**config.mk**
```make
export PLATFORM = asap7
export DESIGN_NAME = food_spawner
export DESIGN_NICKNAME = d
export VERILOG_FILES = /design/src/rtl/snake_pkg.sv /design/src/rtl/coord_reduce.sv /design/src/rtl/food_spawner.sv
export SDC_FILE = /design/constraint.sdc
export NUM_CORES = 1
export LEC_CHECK = 0
export ABC_AREA = 1
export BUFFER_PORTS_ARGS = -buffer_cell BUFx4_ASAP7_75t_R
export CORE_UTILIZATION = 57
export CORNER = WC
export CTS_CLUSTER_SIZE = 40
export DETAILED_ROUTE_END_ITERATION = 6
export PLACE_DENSITY_LB_ADDON = 0.08
export SLEW_MARGIN = 10
export SYNTH_ARGS = -nofsm -noshare
export SYNTH_HDL_FRONTEND = slang
export SYNTH_SLANG_ARGS = --single-unit
```
**constraint.sdc**
```tcl
# times in ps, capacitances in fF
create_clock -name clk -period 505 [get_ports clk]
set_input_delay 25.25 -clock clk [delete_from_list [all_inputs] [get_ports clk]]
set_output_delay 25.25 -clock clk [all_outputs]
set_load 3 [all_outputs]
```
**src/rtl/snake_pkg.sv**
```systemverilog
// Shared snake-game constants and the food spawner state encoding.
// The game FSM imports this package as well.
package snake_pkg;

  localparam int unsigned COORD_W = 7;
  localparam int unsigned GRID_W  = 40;
  localparam int unsigned GRID_H  = 30;

  typedef enum logic [2:0] {
    StIdle,
    StReduce,
    StQuery,
    StScan,
    StFail
  } spawn_state_e;

endpackage

```
**src/rtl/coord_reduce.sv**
```systemverilog
// One step of the iterative modulo for a single axis.
// Subtracts LIMIT only when the value is out of range, so the result never wraps below zero.
module coord_reduce
  import snake_pkg::*;
#(
  parameter int unsigned LIMIT = GRID_W
) (
  input  logic [COORD_W-1:0] val,
  output logic [COORD_W-1:0] next_val,
  output logic               done
);

  localparam logic [COORD_W-1:0] Lim = COORD_W'(LIMIT);

  assign done     = (val < Lim);
  assign next_val = done ? val : val - Lim;

endmodule

```
**src/rtl/food_spawner.sv**
```systemverilog
// Turns free-running LFSR coordinates into a free food cell on the playfield.
// Random candidates are tried first; after repeated hits it falls back to a linear scan.
module food_spawner
  import snake_pkg::*;
#(
  parameter int unsigned MAX_TRIES = 16
) (
  input  logic               clk,
  input  logic               rst,
  input  logic               spawn_req,
  input  logic [COORD_W-1:0] rand_x,
  input  logic [COORD_W-1:0] rand_y,
  output logic               occ_query_valid,
  output logic [COORD_W-1:0] occ_query_x,
  output logic [COORD_W-1:0] occ_query_y,
  input  logic               occ_resp_valid,
  input  logic               occ_hit,
  output logic [COORD_W-1:0] food_x,
  output logic [COORD_W-1:0] food_y,
  output logic               food_valid,
  output logic               busy,
  output logic               spawn_fail
);

  localparam int unsigned Cells  = GRID_W * GRID_H;
  localparam int unsigned ScanW  = $clog2(Cells + 1);
  localparam int unsigned TriesW = $clog2(MAX_TRIES + 1);

  localparam logic [COORD_W-1:0] XLast = COORD_W'(GRID_W - 1);
  localparam logic [COORD_W-1:0] YLast = COORD_W'(GRID_H - 1);

  spawn_state_e       state_q, state_d;
  logic [COORD_W-1:0] cand_x_q, cand_x_d, cand_y_q, cand_y_d;
  logic [COORD_W-1:0] food_x_q, food_x_d, food_y_q, food_y_d;
  logic               food_valid_q, food_valid_d;
  logic [TriesW-1:0]  tries_q, tries_d, tries_inc;
  logic [ScanW-1:0]   scan_cnt_q, scan_cnt_d, scan_inc;

  logic [COORD_W-1:0] red_x, red_y;
  logic               x_done, y_done;
  logic               scan_phase;

  coord_reduce #(
    .LIMIT(GRID_W)
  ) u_reduce_x (
    .val     (cand_x_q),
    .next_val(red_x),
    .done    (x_done)
  );

  coord_reduce #(
    .LIMIT(GRID_H)
  ) u_reduce_y (
    .val     (cand_y_q),
    .next_val(red_y),
    .done    (y_done)
  );

  assign tries_inc  = tries_q + TriesW'(1);
  assign scan_inc   = scan_cnt_q + ScanW'(1);
  // Random phase is over once every try has been spent.
  assign scan_phase = (tries_q == TriesW'(MAX_TRIES));

  always_comb begin
    state_d      = state_q;
    cand_x_d     = cand_x_q;
    cand_y_d     = cand_y_q;
    food_x_d     = food_x_q;
    food_y_d     = food_y_q;
    food_valid_d = food_valid_q;
    tries_d      = tries_q;
    scan_cnt_d   = scan_cnt_q;

    unique case (state_q)
      StIdle: begin
        if (spawn_req) begin
          cand_x_d     = rand_x;
          cand_y_d     = rand_y;
          food_valid_d = 1'b0;
          tries_d      = '0;
          scan_cnt_d   = '0;
          state_d      = StReduce;
        end
      end
      StReduce: begin
        if (x_done && y_done) begin
          state_d = StQuery;
        end else begin
          cand_x_d = red_x;
          cand_y_d = red_y;
        end
      end
      StQuery: begin
        if (occ_resp_valid) begin
          if (!occ_hit) begin
            food_x_d     = cand_x_q;
            food_y_d     = cand_y_q;
            food_valid_d = 1'b1;
            state_d      = StIdle;
          end else if (!scan_phase) begin
            tries_d = tries_inc;
            if (tries_inc < TriesW'(MAX_TRIES)) begin
              cand_x_d = rand_x;
              cand_y_d = rand_y;
              state_d  = StReduce;
            end else begin
              state_d = StScan;
            end
          end else begin
            scan_cnt_d = scan_inc;
            state_d    = (scan_inc == ScanW'(Cells)) ? StFail : StScan;
          end
        end
      end
      StScan: begin
        if (cand_x_q == XLast) begin
          cand_x_d = '0;
          cand_y_d = (cand_y_q == YLast) ? '0 : cand_y_q + COORD_W'(1);
        end else begin
          cand_x_d = cand_x_q + COORD_W'(1);
        end
        state_d = StQuery;
      end
      StFail: begin
        state_d = StIdle;
      end
      default: begin
        state_d = StIdle;
      end
    endcase
  end

  always_ff @(posedge clk) begin
    if (rst) begin
      state_q      <= StIdle;
      cand_x_q     <= '0;
      cand_y_q     <= '0;
      food_x_q     <= '0;
      food_y_q     <= '0;
      food_valid_q <= 1'b0;
      tries_q      <= '0;
      scan_cnt_q   <= '0;
    end else begin
      state_q      <= state_d;
      cand_x_q     <= cand_x_d;
      cand_y_q     <= cand_y_d;
      food_x_q     <= food_x_d;
      food_y_q     <= food_y_d;
      food_valid_q <= food_valid_d;
      tries_q      <= tries_d;
      scan_cnt_q   <= scan_cnt_d;
    end
  end

  // Leaving QUERY always passes through another state, so valid drops between queries.
  assign occ_query_valid = (state_q == StQuery);
  assign occ_query_x     = occ_query_valid ? cand_x_q : '0;
  assign occ_query_y     = occ_query_valid ? cand_y_q : '0;
  assign food_x          = food_x_q;
  assign food_y          = food_y_q;
  assign food_valid      = food_valid_q;
  assign busy            = (state_q != StIdle);
  assign spawn_fail      = (state_q == StFail);

endmodule
```
* Word-level counts from Yosys, hierarchy flattened *
Cells that the tools add are included.
Widths: inputs -> output; s select.

cells by class
  equal/unequal tests = 20
  bitwise logic cells = 1
  mux-type cells = 43
  $lt $le $gt $ge = 3
  reductions and logical operators = 12
  $add $sub $neg = 6

operators by type and width
  operator               count
  $mux 7                 19
  $pmux 7 s4             2
  $mux 11                4
  $pmux 11 s2            1
  $mux 5                 4
  $mux 3                 6
  $ne 2x2->1 const B     8
  $add 7x1->7 const B    2
  $pmux 3 s4             1
  $add 11x1->11 const B  1
  $eq 11x11->1 const B   1
  $pmux 5 s2             1
  $reduce_and 5->1       2
  $reduce_and 9->1       1
  $ne 2x1->1 const B     4
  $reduce_and 8->1       1
  $eq 7x5->1 const B     1
  $eq 7x6->1 const B     1
  $lt 7x5->1 const B     1
  $lt 7x6->1 const B     1
  $sub 7x5->7 const B    1
  $sub 7x6->7 const B    1
  $eq 3x2->1 const B     2
  $reduce_and 3->1       2
  other kinds (15)       17

word-level totals
  word-level logic and storage cells = 93
  register bits = 48

* Depth between registers and ports, before layout *
Gate-level depths: netlist (run 1).

  depth after elaboration = 7
  gate-level depth with buffers = 12
  depth with buffers taken out = 10

* Modules after synthesis *
Synthesis (run 1) repeated with hierarchy kept, for this count alone.

second synthesis, totals
  cells, all modules = 453
  area total of the unflattened synthesis = 51.511 um^2

modules (own cells, without submodules)
  module                     area each (um^2)  cells an instance  seq. area each (um^2)  times used
  food_spawner               46.700            405                13.997                 1
  coord_reduce (u_reduce_y)  2.916             29                 0.000                  1
  coord_reduce (u_reduce_x)  1.895             19                 0.000                  1

* Least setup slack after synthesis (run 1) *
Ideal clock, no wire load.

  kind = register to register
  from = register state_q[2]
  to = register scan_cnt_q[4]
  path slack = 46.7 ps
  data required time = 476.6 ps
  library setup time = 28.4 ps
  stages on the path, launching flop included = 9
  arrival = 430.0 ps
  cell sequence = DFFHQNx1 NAND2x2 NOR2x2 AOI22x1 AND3x4 BUFx12f AND2x4 OA21x2 OA21x2

between the ends
  cells in the longest elaborated chain, start to end = 3
  elaborated cells between the ends (all ways) = 9
  classes of those cells = 5 x eq/ne; 1 x mux; 3 x reduce/logical

RTL lines
  item                                                line                 source
  start, declared                                     food_spawner.sv:32   spawn_state_e state_q, state_d;
  start signal, assigned                              food_spawner.sv:135  state_q <= StIdle;
  start signal, assigned                              food_spawner.sv:144  state_q <= state_d;
  $eq 3x2->1 or $logic_not 3->1 (tied branches)       food_spawner.sv:74   unique case (state_q)
  $ne 2x1->1 (no line), or another cell as far along  n/a
  $reduce_and 5->1 (no line)                          n/a
  end signal, assigned                                food_spawner.sv:151  scan_cnt_q <= scan_cnt_d;
  end, declared                                       food_spawner.sv:37   logic [ScanW-1:0] scan_cnt_q, scan_cnt_d, scan_inc;

Parallel ways exist; a longest one is shown, timed or not.
A chain may end at the register's enable or synchronous reset.

* Worst setup path after layout (run 1) *
  from = register state_q[0]
  to = output occ_query_x[3]

between the ends
  cells in the longest elaborated chain, start to end = 2

RTL lines
  item           line                 source
  $eq 3x2->1     food_spawner.sv:156  assign occ_query_valid = (state_q == StQuery);
  $mux 7         food_spawner.sv:157  assign occ_query_x = occ_query_valid ? cand_x_q : '0;
  end, declared  food_spawner.sv:14   output logic [COORD_W-1:0] occ_query_x,

No other way between the ends.

==> summary.txt, run 1 <==
Outcome
  – Outcome: finished clean

Finish
  – Antenna cells: 0
  – Post-layout util: 0.6712
  – Area growth, synth to finish: 15.54%
  – Post-Layout Inst Area: roughly 57 µm²
  – Fill cells: around 510
  – Commonest non-fill, non-tap cell in the layout: INVx1
  – Commonest non-fill, non-tap cells in the layout: INVx1, BUFx4, DFFHQNx1
  – Nets: 503
  – Fraction of layout cells with a size suffix above 1: 0.3822

Placed design
  – HPWL Detailed: 737.6 µm
  – Placer Congestion: approximately 0.57
  – DP Area: approximately 56 µm²
  – Place WS: 33.92 ps
  – Buffers added on ports: 50

Job
  – Max capacitance violation total: 0

STA
  – Slew HR: 0.2061
  – Max Clock Skew: 9.139 ps
  – Final worst slack: 26.90 ps
  – Worst-Margin Slew: 254.1 ps
  – Final setup fails: 0
  – Max Transition Viols Final: 0
  – Fin crit period: 478.1 ps
  – RSZ-0062 raised after global routing: no
  – Max Clk Rate: 2092 MHz
  – Crit share post-route: 0.9467
  – Final hold violations: 0
  – Total negative slack: 0 ps

Pwr
  – VDD IR max: about 2.5 mV
  – Pwr/cell area: 7833 nW/µm²
  – P_leak: approximately 780 nW
  – Total power: about 0.45 mW

Die
  – # rows: 34
  – Die outline area: 128.2 µm²
  – Die width: 11.32 µm
  – I/O pin count: 51
  – Die Height: ~11 µm
  – Starting Density: 0.5809
  – Core ar.: roughly 85 µm²

Global route
  – First-pass GRT wire length: 1572 µm
  – Overflow after GRT: 0
  – Vias in the first global route: 3527
  – Largest net degree at the start of global routing: 37
  – Total GRT Usage: 0.09445

Worst setup path
  – Crit Path Class: flop to output pin
  – CP peak stage delay: 118 ps
  – Required @ worst endpoint: 480 ps
  – Worst-path fanout max: 15
  – Highest-delay cell along the critical path: DFFHQNx1
  – CP startpoint kind: flop
  – Critical path arrival: 453 ps
  – Crit-path cells: NAND2x2, NOR2x2, BUFx2, AND2x2, BUFx4
  – Critical Path Sink Type: output pin
  – Reg2Reg Setup Slack: 30 ps

Yosys
  – Share of the synthesized area in the top cell type: 0.2826
  – Sequential-to-total area share from yosys stat: 0.2826
  – Synth Area per Inst: approximately 0.12 µm²
  – Flops & latches, synth: 48
  – Synth warn: 1
  – Syn Inst Count: 423
  – Area contributors post-synth: DFFHQNx1, OA21x2, NOR2x1
  – Leading area contributor after synthesis: DFFHQNx1
  – Synthesized Nets: about 440
  – Yosys cell types: 30
  – Post-Syn Area: 49.53 µm²

Detailed routing
  – Drt via density: 6.473
  – DR iter-0 viols: 90
  – Routed WL: between 900 and 1000 µm
  – DRC: 0
  – DRT antenna net count: 0
  – Vias: ~3.6k
  – DR WL/cell: 1.703 µm
  – TritonRoute pass-1 iters: 3

Clock network
  – Max H-tree Level: 2
  – Worst skew pair latency: 85 ps
  – Clock Tree Root: BUFx2
  – CTS Buf Count: 5
  – Clk sinks: 48
  – CTS tree: done
  – Clock Tree Buf Depth: 2
  – Clk slew on worst S/H paths: 68 ps

Worst hold path
  – Worst hold path type: primary input to flop
critical path, delay by kind of cell (launching register included):
kind | cells | cell delay [ps]
and+or+nand+nor | 3 | 136
DFF | 1 | 118
buffers and inverters | 2 | 112
synthesized netlist by cell type:
library cell and number:
AND2x2 37, AND2x4 3, AND3x1 18, AND3x4 1, AO21x1 15, AO22x1 4, AO32x1 4, AOI211x1 2
AOI21x1 20, AOI22x1 5, BUFx12f 1, BUFx2 11, BUFx4f 1, BUFx6f 1, DFFHQNx1 48, INVx1 63
INVx2 4, INVx3 1, NAND2x1 32, NAND2x2 5, NAND3x1 13, NOR2x1 40, NOR2x2 6, NOR3x1 1
OA21x2 44, OAI21x1 28, OR3x1 5, XNOR2x2 1, XOR2x1 2, XOR2x2 7
through the flow:
step / cells / hold slack, ps
after floorplan: 423 / 46.78
after global placement: 541 / 76.41
after detailed placement: 541 / 76.30
after CTS: 551 / 1.603
after global routing: 552 / 1.956
final: 552 / 1.955
repair_timing:
action,CTS,global route
endpoints found under the setup margin,0,14
hold buffers,3,0
setup buffers,0,1
hold endpoints to repair,11,0
resized for setup,0,0
state kept, by name, summed over array words and instances (netlist names):
| register | count |
|---|---|
| cand_x_q | 7 |
| cand_y_q | 7 |
| food_valid | 1 |
| food_x | 7 |
| food_y | 7 |
| scan_cnt_q | 11 |
| state_q | 3 |
| tries_q | 5 |
layout make-up:
type	instances	area, µm²	share of cell area
Clock buffer	7	0.5978	0.01045
Multi-Input combinational cell	293	31.14	0.5442
Sequential cell	48	14.00	0.2446
Timing Repair Buffer	68	6.430	0.1124
Inverter	68	3.076	0.05376
Tap cell	68	1.983	0.03465
where the power goes:
part / total, mW / internal, mW / leakage, nW / switching, mW
combinational: 0.272 / 0.112 / 646 / 0.159
clock: 0.0415 / 0.0136 / 8.49 / 0.0279
sequential: 0.135 / 0.118 / 126 / 0.0161
total: 0.448 / 0.244 / 780 / 0.203
cell families after synthesis:
group                  synth area share
AND/OR/NAND/NOR                  0.3238
AO/OA/AOI/OAI                    0.2720
buffers and inverters           0.08861
flip-flops                       0.2826
XOR/XNOR                        0.03297
worst paths after layout:
path / end / cells after the start / startpoint
max: occ_query_x[3] / 5 / state_q[0]
min: cand_y_q[1] / 5 / rand_y[1]
max reg2reg: cand_x_q[6] / 10 / tries_q[1]
min reg2reg: tries_q[1] / 1 / tries_q[1]
per-layer routing:
metal  wire [µm]  GRT usage
M2           355     0.2026
M5            22    0.02099
M6             0          0
M3           484     0.2071
M4            76    0.02506
M7             0          0
Power figures use the tool's default switching activity.
==> inputs of run 2 (changes only) <==
CORE_UTILIZATION = 39   (was 57)
SYNTH_HIERARCHICAL = 1   (was unset)
SYNTH_MINIMUM_KEEP_SIZE = 0   (was unset)
==> summary.txt, run 2 <==
Outcome
  – Outcome: finished clean

Detailed routing
  – Drt via density: 6.444 (-0.45%)
  – Vias: 3834 (+7.3%)
  – DR iter-0 viols: 65 (-28%)
  – Routed WL: 1091 µm (+16%)
  – DRC: 0 (unchanged)
  – DRT antenna net count: 0 (unchanged)
  – Wire length on M3: 576 µm (+19%)
  – DRT M2 WL: 414 µm (+17%)
  – DR WL/cell: 1.834 µm (+7.7%)
  – TritonRoute pass-1 iters: 3 (unchanged)
  – Routed wl M4: 63 µm (-17%)

Worst setup path
  – CP bufs+invs: 2 (unchanged)
  – Capturing point of the worst reg2reg path: cand_y_q[5]
  – Required @ worst endpoint: 571 ps (+92 ps)
  – Crit-path cells: INVx3, BUFx2, NAND2x1, AO21x1, NAND3x1, NOR2x1, NOR2x1
  – Most Frequent Cell on Critical Path: NOR2x1
  – Crit path to: cand_y_q[5]
  – Critical Path Sink Type: flop
  – Worst-path fanout max: 15 (unchanged)
  – Highest-delay cell along the critical path: DFFHQNx1
  – Critical path arrival: 555 ps (+102 ps)
  – Critical path depth in cells: 7 (+2)
  – Cell count of the worst reg-to-reg path: 7 (-3)
  – Crit Path Class: flop to flop
  – CP startpoint kind: flop
  – Worst setup path start: state_q[1]
  – CP peak stage delay: 107 ps (-11 ps)
  – Delay-heaviest family, CP: simple AND/OR/NAND/NOR gates
  – RR Startpoint: state_q[1]
  – Reg2Reg Setup Slack: 16 ps (-13 ps)

Yosys
  – Share of the synthesized area in the top cell type: 0.2717 (-0.01088)
  – Area contributors post-synth: DFFHQNx1, NAND2x1, AOI21x1
  – Synth warn: 34 (+33)
  – Synthesized Nets: 472 (+6.8%)
  – Count leader, synth: INVx1
  – Yosys cell types: 33 (+10%)
  – Flops & latches, synth: 48 (unchanged)
  – Most frequent cells after synthesis: INVx1, NAND2x1, DFFHQNx1
  – Syn Inst Count: 453 (+7.1%)
  – Leading area contributor after synthesis: DFFHQNx1
  – Synth Area per Inst: 0.1137 µm² (-2.9%)
  – Top FF cell, synth: DFFHQNx1
  – Ys async rst share: 0 (unchanged)
  – Sequential-to-total area share from yosys stat: 0.2717 (-0.01088)
  – Post-Syn Area: 51.51 µm² (+4.0%)

Finish
  – Fraction of layout cells with a size suffix above 1: 0.3307 (-0.05151)
  – Area growth, synth to finish: 16.30%
  – Antenna cells: 0 (unchanged)
  – Max reg flops: 11 (unchanged)
  – Nets: 529 (+5.2%)
  – Post-layout util: 0.4615 (-0.2097)
  – Commonest non-fill, non-tap cells in the layout: INVx1, BUFx4, NAND2x1
  – Commonest non-fill, non-tap cell in the layout: INVx1
  – Biggest register: scan_cnt_q

Global route
  – Largest net degree at the start of global routing: 29 (-22%)
  – Overflow after GRT: 0 (unchanged)
  – Vias in the first global route: 3746 (+6.2%)
  – First-pass GRT wire length: 1766 µm (+12%)
  – Total GRT Usage: 0.07640 (-0.01805)

Die
  – Die width: 13.49 µm (+19%)
  – Core ar.: 129.8 µm² (+52%)
  – # rows: 42 (+24%)
  – I/O pin count: 51 (unchanged)
  – Die Height: 13.49 µm (+19%)
  – Die outline area: 182.0 µm² (+42%)
  – Starting Density: 0.3968 (-0.1841)

STA
  – Max Transition Viols Final: 0 (unchanged)
  – Fin crit period: 488.5 ps (+10.45 ps)
  – Crit share post-route: 0.9674 (+0.02069)
  – Worst-Margin Slew: 182.7 ps (-71.33 ps)
  – Total negative slack: 0 ps (unchanged)
  – Max Clock Skew: 5.722 ps (-3.416 ps)
  – Final hold violations: 0 (unchanged)
  – Final setup fails: 0 (unchanged)
  – Slew HR: 0.4290 (+0.2229)
  – RSZ-0062 raised after global routing: no
  – Max Clk Rate: 2047 MHz (-2.1%)
  – Hold Slack: 7.505 ps (+5.550 ps)

Clock network
  – Clk slew on worst S/H paths: 40 ps (-28 ps)
  – CTS Buf Count: 5 (unchanged)
  – Post_cts resized: 0 (unchanged)
  – Clk sinks: 48 (unchanged)
  – Max H-tree Level: 2 (unchanged)
  – CTS tree: done
  – Clock Tree Root: BUFx4
  – Worst skew pair latency: 86 ps (about the same)
  – Clock Tree Buf Depth: 2 (unchanged)

Job
  – Max capacitance violation total: 0 (unchanged)

Worst hold path
  – Worst hold path type: primary input to flop

Placed design
  – Buffers added on ports: 50 (unchanged)
  – HPWL Detailed: 869.3 µm (+18%)
  – Placer Congestion: 0.5381 (-5.6%)

Pwr
  – Pwr/cell area: 8251 nW/µm² (+5.3%)
  – P_leak: 775.6 nW (-0.51%)
  – VDD IR max: 3.021 mV (+22%)
## run 2: cell types whose count changed in the layout (fill, tap and decap cells not counted), moves of 10 or more
cell     previous run  this run
OA211x2             0        14
AO21x1             15        32
AND3x1             18        30
NAND2x1            32        54
BUFx2              22        34
NOR2x1             40        30
OA21x2             44        16
OAI21x1            28        16
AND2x2             37        16
## run 2: power by group
| group | internal [mW] | switching, mW | total (mW) |
|---|---|---|---|
| clock network | 0.0298 | 0.0291 | 0.0589 |
| registers | 0.120 | 0.0121 | 0.132 |
| logic | 0.125 | 0.177 | 0.303 |
| total | 0.275 | 0.218 | 0.494 |
## run 2: worst min path at each step
| stage | startpoint | to | slack, ps | depth (start not counted) |
|---|---|---|---|---|
| 2_1_floorplan | rst | cand_y_q[1] | 38 | 2 |
| 3_3_place_gp | occ_hit | food_valid | 95 | 3 |
| 5_1_grt | rand_x[5] | cand_x_q[5] | 4 | 4 |
| 4_1_cts | rand_x[4] | cand_x_q[4] | 1 | 4 |
| 6_report | rand_x[5] | cand_x_q[5] | 8 | 4 |
| 3_5_place_dp | occ_hit | food_valid | 95 | 3 |
## run 2: kinds of logic (layout without fill, tap and decap cells)
group | count (synthesis) | after routing | synth area share
xor+xnor | 17 | 17 | 0.05321
compound gates | 123 | 123 | 0.2663
flops | 48 | 48 | 0.2717
buf+inv | 105 | 163 | 0.1146
simple gates | 160 | 160 | 0.2941
## run 2: per-stage QoR
step	power [mW]	instances	cell area, µm²	setup slack (ps)
6_report	0.4943	595	59.91	16.45
5_1_grt	0.5174	595	59.91	0.8572
4_1_cts	0.4983	594	59.84	22.79
3_5_place_dp	0.4410	584	58.66	26.38
3_3_place_gp	0.4406	584	58.66	34.50
2_1_floorplan	0.3861	453	51.51	5.856
## run 2: cell type report
cell class	count	area [µm²]
Fill cell	701	69.91
Multi-Input combinational cell	300	31.61
Sequential cell	48	14.00
Timing Repair Buffer	85	7.669
Inverter	70	3.149
Tap cell	84	2.449
Clock buffer	8	1.035
## run 2: worst min-delay path: cells and delay by family
family,cells,cell delay (ps)
AOI/OAI and AO/OA,3,58
buffers and inverters,1,34
## run 2: repair_timing
item                                   4_1_cts  5_1_grt
setup buffers                                0        0
endpoints found under the hold margin        7        1
hold buffers                                 2        1
## run 2: per-layer routing
layer  global-route usage  share of wire  up-vias
M1                      -              -     1578
M2                 0.1625           0.38     2075
M7                      0              0        -
M3                 0.1671           0.53      142
M6                      0              0        0
M4                0.01943          0.058       39
M5                0.01962          0.033        0
==> inputs of run 3 (changes only) <==
--- a/config.mk
+++ b/config.mk
@@ -13,5 +13,5 @@
 export DETAILED_ROUTE_END_ITERATION = 6
 export PLACE_DENSITY_LB_ADDON = 0.08
-export SLEW_MARGIN = 10
+export SLEW_MARGIN = 20
 export SYNTH_ARGS = -nofsm -noshare
 export SYNTH_HDL_FRONTEND = slang
==> constraint.sdc (replaced) <==
# times in ps, capacitances in fF
create_clock -name clk -period 505 [get_ports clk]
set_input_delay 75.75 -clock clk [delete_from_list [all_inputs] [get_ports clk]]
set_output_delay 75.75 -clock clk [all_outputs]
set_load 3 [all_outputs]
==> summary.txt, run 3 (synthesis results as in run 2) <==
Pwr
  – P_leak: 778.8 nW (+0.40%)
  – P_int: 0.2758 mW (+0.26%)
  – Clock power frac: 0.118 (about the same)
  – Net Switching: 0.2197 mW (+0.56%)
  – Pwr/cell area: 8263 nW/µm² (+0.15%)
  – Logic pwr share: 0.616 (+0.002)
  – Sequential power share: 0.266 (about the same)
  – Net Sw Frac: 0.4427 (+0.0007354)
  – VDD IR max: 2.936 mV (-2.8%)

Die
  – I/O pin count: 51 (unchanged)
  – Core ar.: 129.8 µm² (unchanged)
  – Starting Density: 0.3968 (unchanged)
  – Die outline area: 182.0 µm² (unchanged)
  – Die width: 13.49 µm (unchanged)
  – # rows: 42 (unchanged)
  – Die Height: 13.49 µm (unchanged)

Worst setup path
  – Delay-heaviest family, CP: flip-flops
  – CP bufs+invs: 2 (unchanged)
  – RR Startpoint: state_q[1]
  – Critical path arrival: 400 ps (-155 ps)
  – Crit Path Class: flop to output pin
  – Required @ worst endpoint: 429 ps (-142 ps)
  – Critical Path Sink Type: output pin
  – Crit-path cells: AND2x2, BUFx2, AND3x1, BUFx4
  – Highest-delay cell along the critical path: DFFHQNx1
  – CP peak stage delay: 106 ps (about the same)
  – Worst setup path start: state_q[0]
  – CP startpoint kind: flop
  – Worst-path fanout max: 14 (-1)

Finish
  – Area growth, synth to finish: 16.59%
  – Antenna cells: 0 (unchanged)
  – Nets: 529 (unchanged)
  – Commonest non-fill, non-tap cells in the layout: INVx1, BUFx4, NAND2x1
  – Max reg flops: 11 (unchanged)
  – Fraction of layout cells with a size suffix above 1: 0.3327 (+0.001957)
  – Commonest non-fill, non-tap cell in the layout: INVx1
  – Post-layout util: 0.4626 (+0.001123)
  – Biggest register: scan_cnt_q

STA
  – Max Clk Rate: 2103 MHz (+2.7%)
  – Total negative slack: 0 ps (unchanged)
  – Max Clock Skew: 6.111 ps (+0.3886 ps)
  – Slew HR: 0.3923 (-0.03669)
  – Worst-Margin Slew: 194.5 ps (+11.74 ps)
  – Final hold violations: 0 (unchanged)
  – Crit share post-route: 0.9417 (-0.02575)
  – Max Transition Viols Final: 0 (unchanged)
  – RSZ-0062 raised after global routing: no
  – Fin crit period: 475.5 ps (-13.00 ps)
  – Final setup fails: 0 (unchanged)

Detailed routing
  – DRC: 0 (unchanged)
  – DR iter-0 viols: 40 (-38%)
  – DR WL/cell: 1.839 µm (+0.27%)
  – DRT antenna net count: 0 (unchanged)
  – TritonRoute pass-1 iters: 2 (-1)
  – Routed WL: 1094 µm (+0.27%)
  – Drt via density: 6.397 (-0.73%)
  – Vias: 3806 (-0.73%)

Placed design
  – HPWL Detailed: 871.9 µm (+0.30%)
  – Buffers added on ports: 50 (unchanged)
  – Placer Congestion: 0.5385 (about the same)

Global route
  – First-pass GRT wire length: 1719 µm (-2.7%)
  – Largest net degree at the start of global routing: 29 (unchanged)
  – Total GRT Usage: 0.07530 (-0.001096)
  – Vias in the first global route: 3659 (-2.3%)
  – Overflow after GRT: 0 (unchanged)

Clock network
  – Clock Tree Buf Depth: 2 (unchanged)
  – Clock Tree Root: BUFx4
  – Post-CTS Hold Buffers: 0 (-2)
  – Clk sinks: 48 (unchanged)
  – CTS Buf Count: 5 (unchanged)
  – Clk slew on worst S/H paths: 42 ps (+2 ps)
  – Worst skew pair latency: 86 ps (about the same)
  – CTS tree: done
  – Max H-tree Level: 2 (unchanged)

Job
  – Max capacitance violation total: 0 (unchanged)

Worst hold path
  – Worst hold path type: primary input to flop
  – Hold_sp: occ_hit

Outcome
  – Outcome: finished clean
## run 3: final timing paths
kind                                       end  slack (ps)  depth (start not counted)
worst min-delay path                food_valid          50                          3
worst min register to register     cand_x_q[1]          99                          1
worst max-delay path            occ_query_y[0]          29                          4
worst max register to register   scan_cnt_q[3]          30                          9
## run 3: per-stage QoR
step	setup WS (ps)	power, mW	instances	hold slack, ps	instance area [µm²]
floorplan	5.856	0.3861	453	88.81	51.51
global placement	34.36	0.4412	585	99.21	58.73
global route	10.33	0.5178	595	43.92	60.06
finish	29.46	0.4962	595	49.65	60.06
detailed placement	25.91	0.4410	585	99.40	58.73
CTS	11.98	0.4981	593	46.69	59.76
## run 3: cell type report
| cell class | count | area (µm²) |
|---|---|---|
| Sequential cell | 48 | 14.00 |
| Fill cell | 705 | 69.77 |
| Inverter | 70 | 3.149 |
| Clock buffer | 8 | 1.035 |
| Multi-Input combinational cell | 300 | 31.74 |
| Timing Repair Buffer | 85 | 7.684 |
| Tap cell | 84 | 2.449 |
## run 3: power by group through the flow
stage / clock network (mW) / logic, mW / registers, mW
2_1_floorplan: 0 / 0.244 / 0.142
3_3_place_gp: 0 / 0.305 / 0.136
3_5_place_dp: 0 / 0.304 / 0.136
4_1_cts: 0.0605 / 0.305 / 0.132
5_1_grt: 0.0628 / 0.322 / 0.133
6_report: 0.0586 / 0.306 / 0.132
## run 3: tightest hold or removal path: stages
cell,delay (ps)
BUFx4,30
NOR2x1,18
OA21x2,37
## run 3: timing repair
action / in CTS / in global routing
resized for setup: 0 / 1
setup buffers: 0 / 2
setup endpoints to repair: 0 / 14
## run 3: layer usage
metal	vias to the layer above	wire length, µm	part of all wire	GRT usage
M2	2063	431	0.39	0.1548
M3	125	586	0.54	0.1708
M4	41	52	0.048	0.01943
M5	0	24	0.022	0.01685
M6	0	0	0	0
M1	1577	-	-	-
M7	-	0	0	0
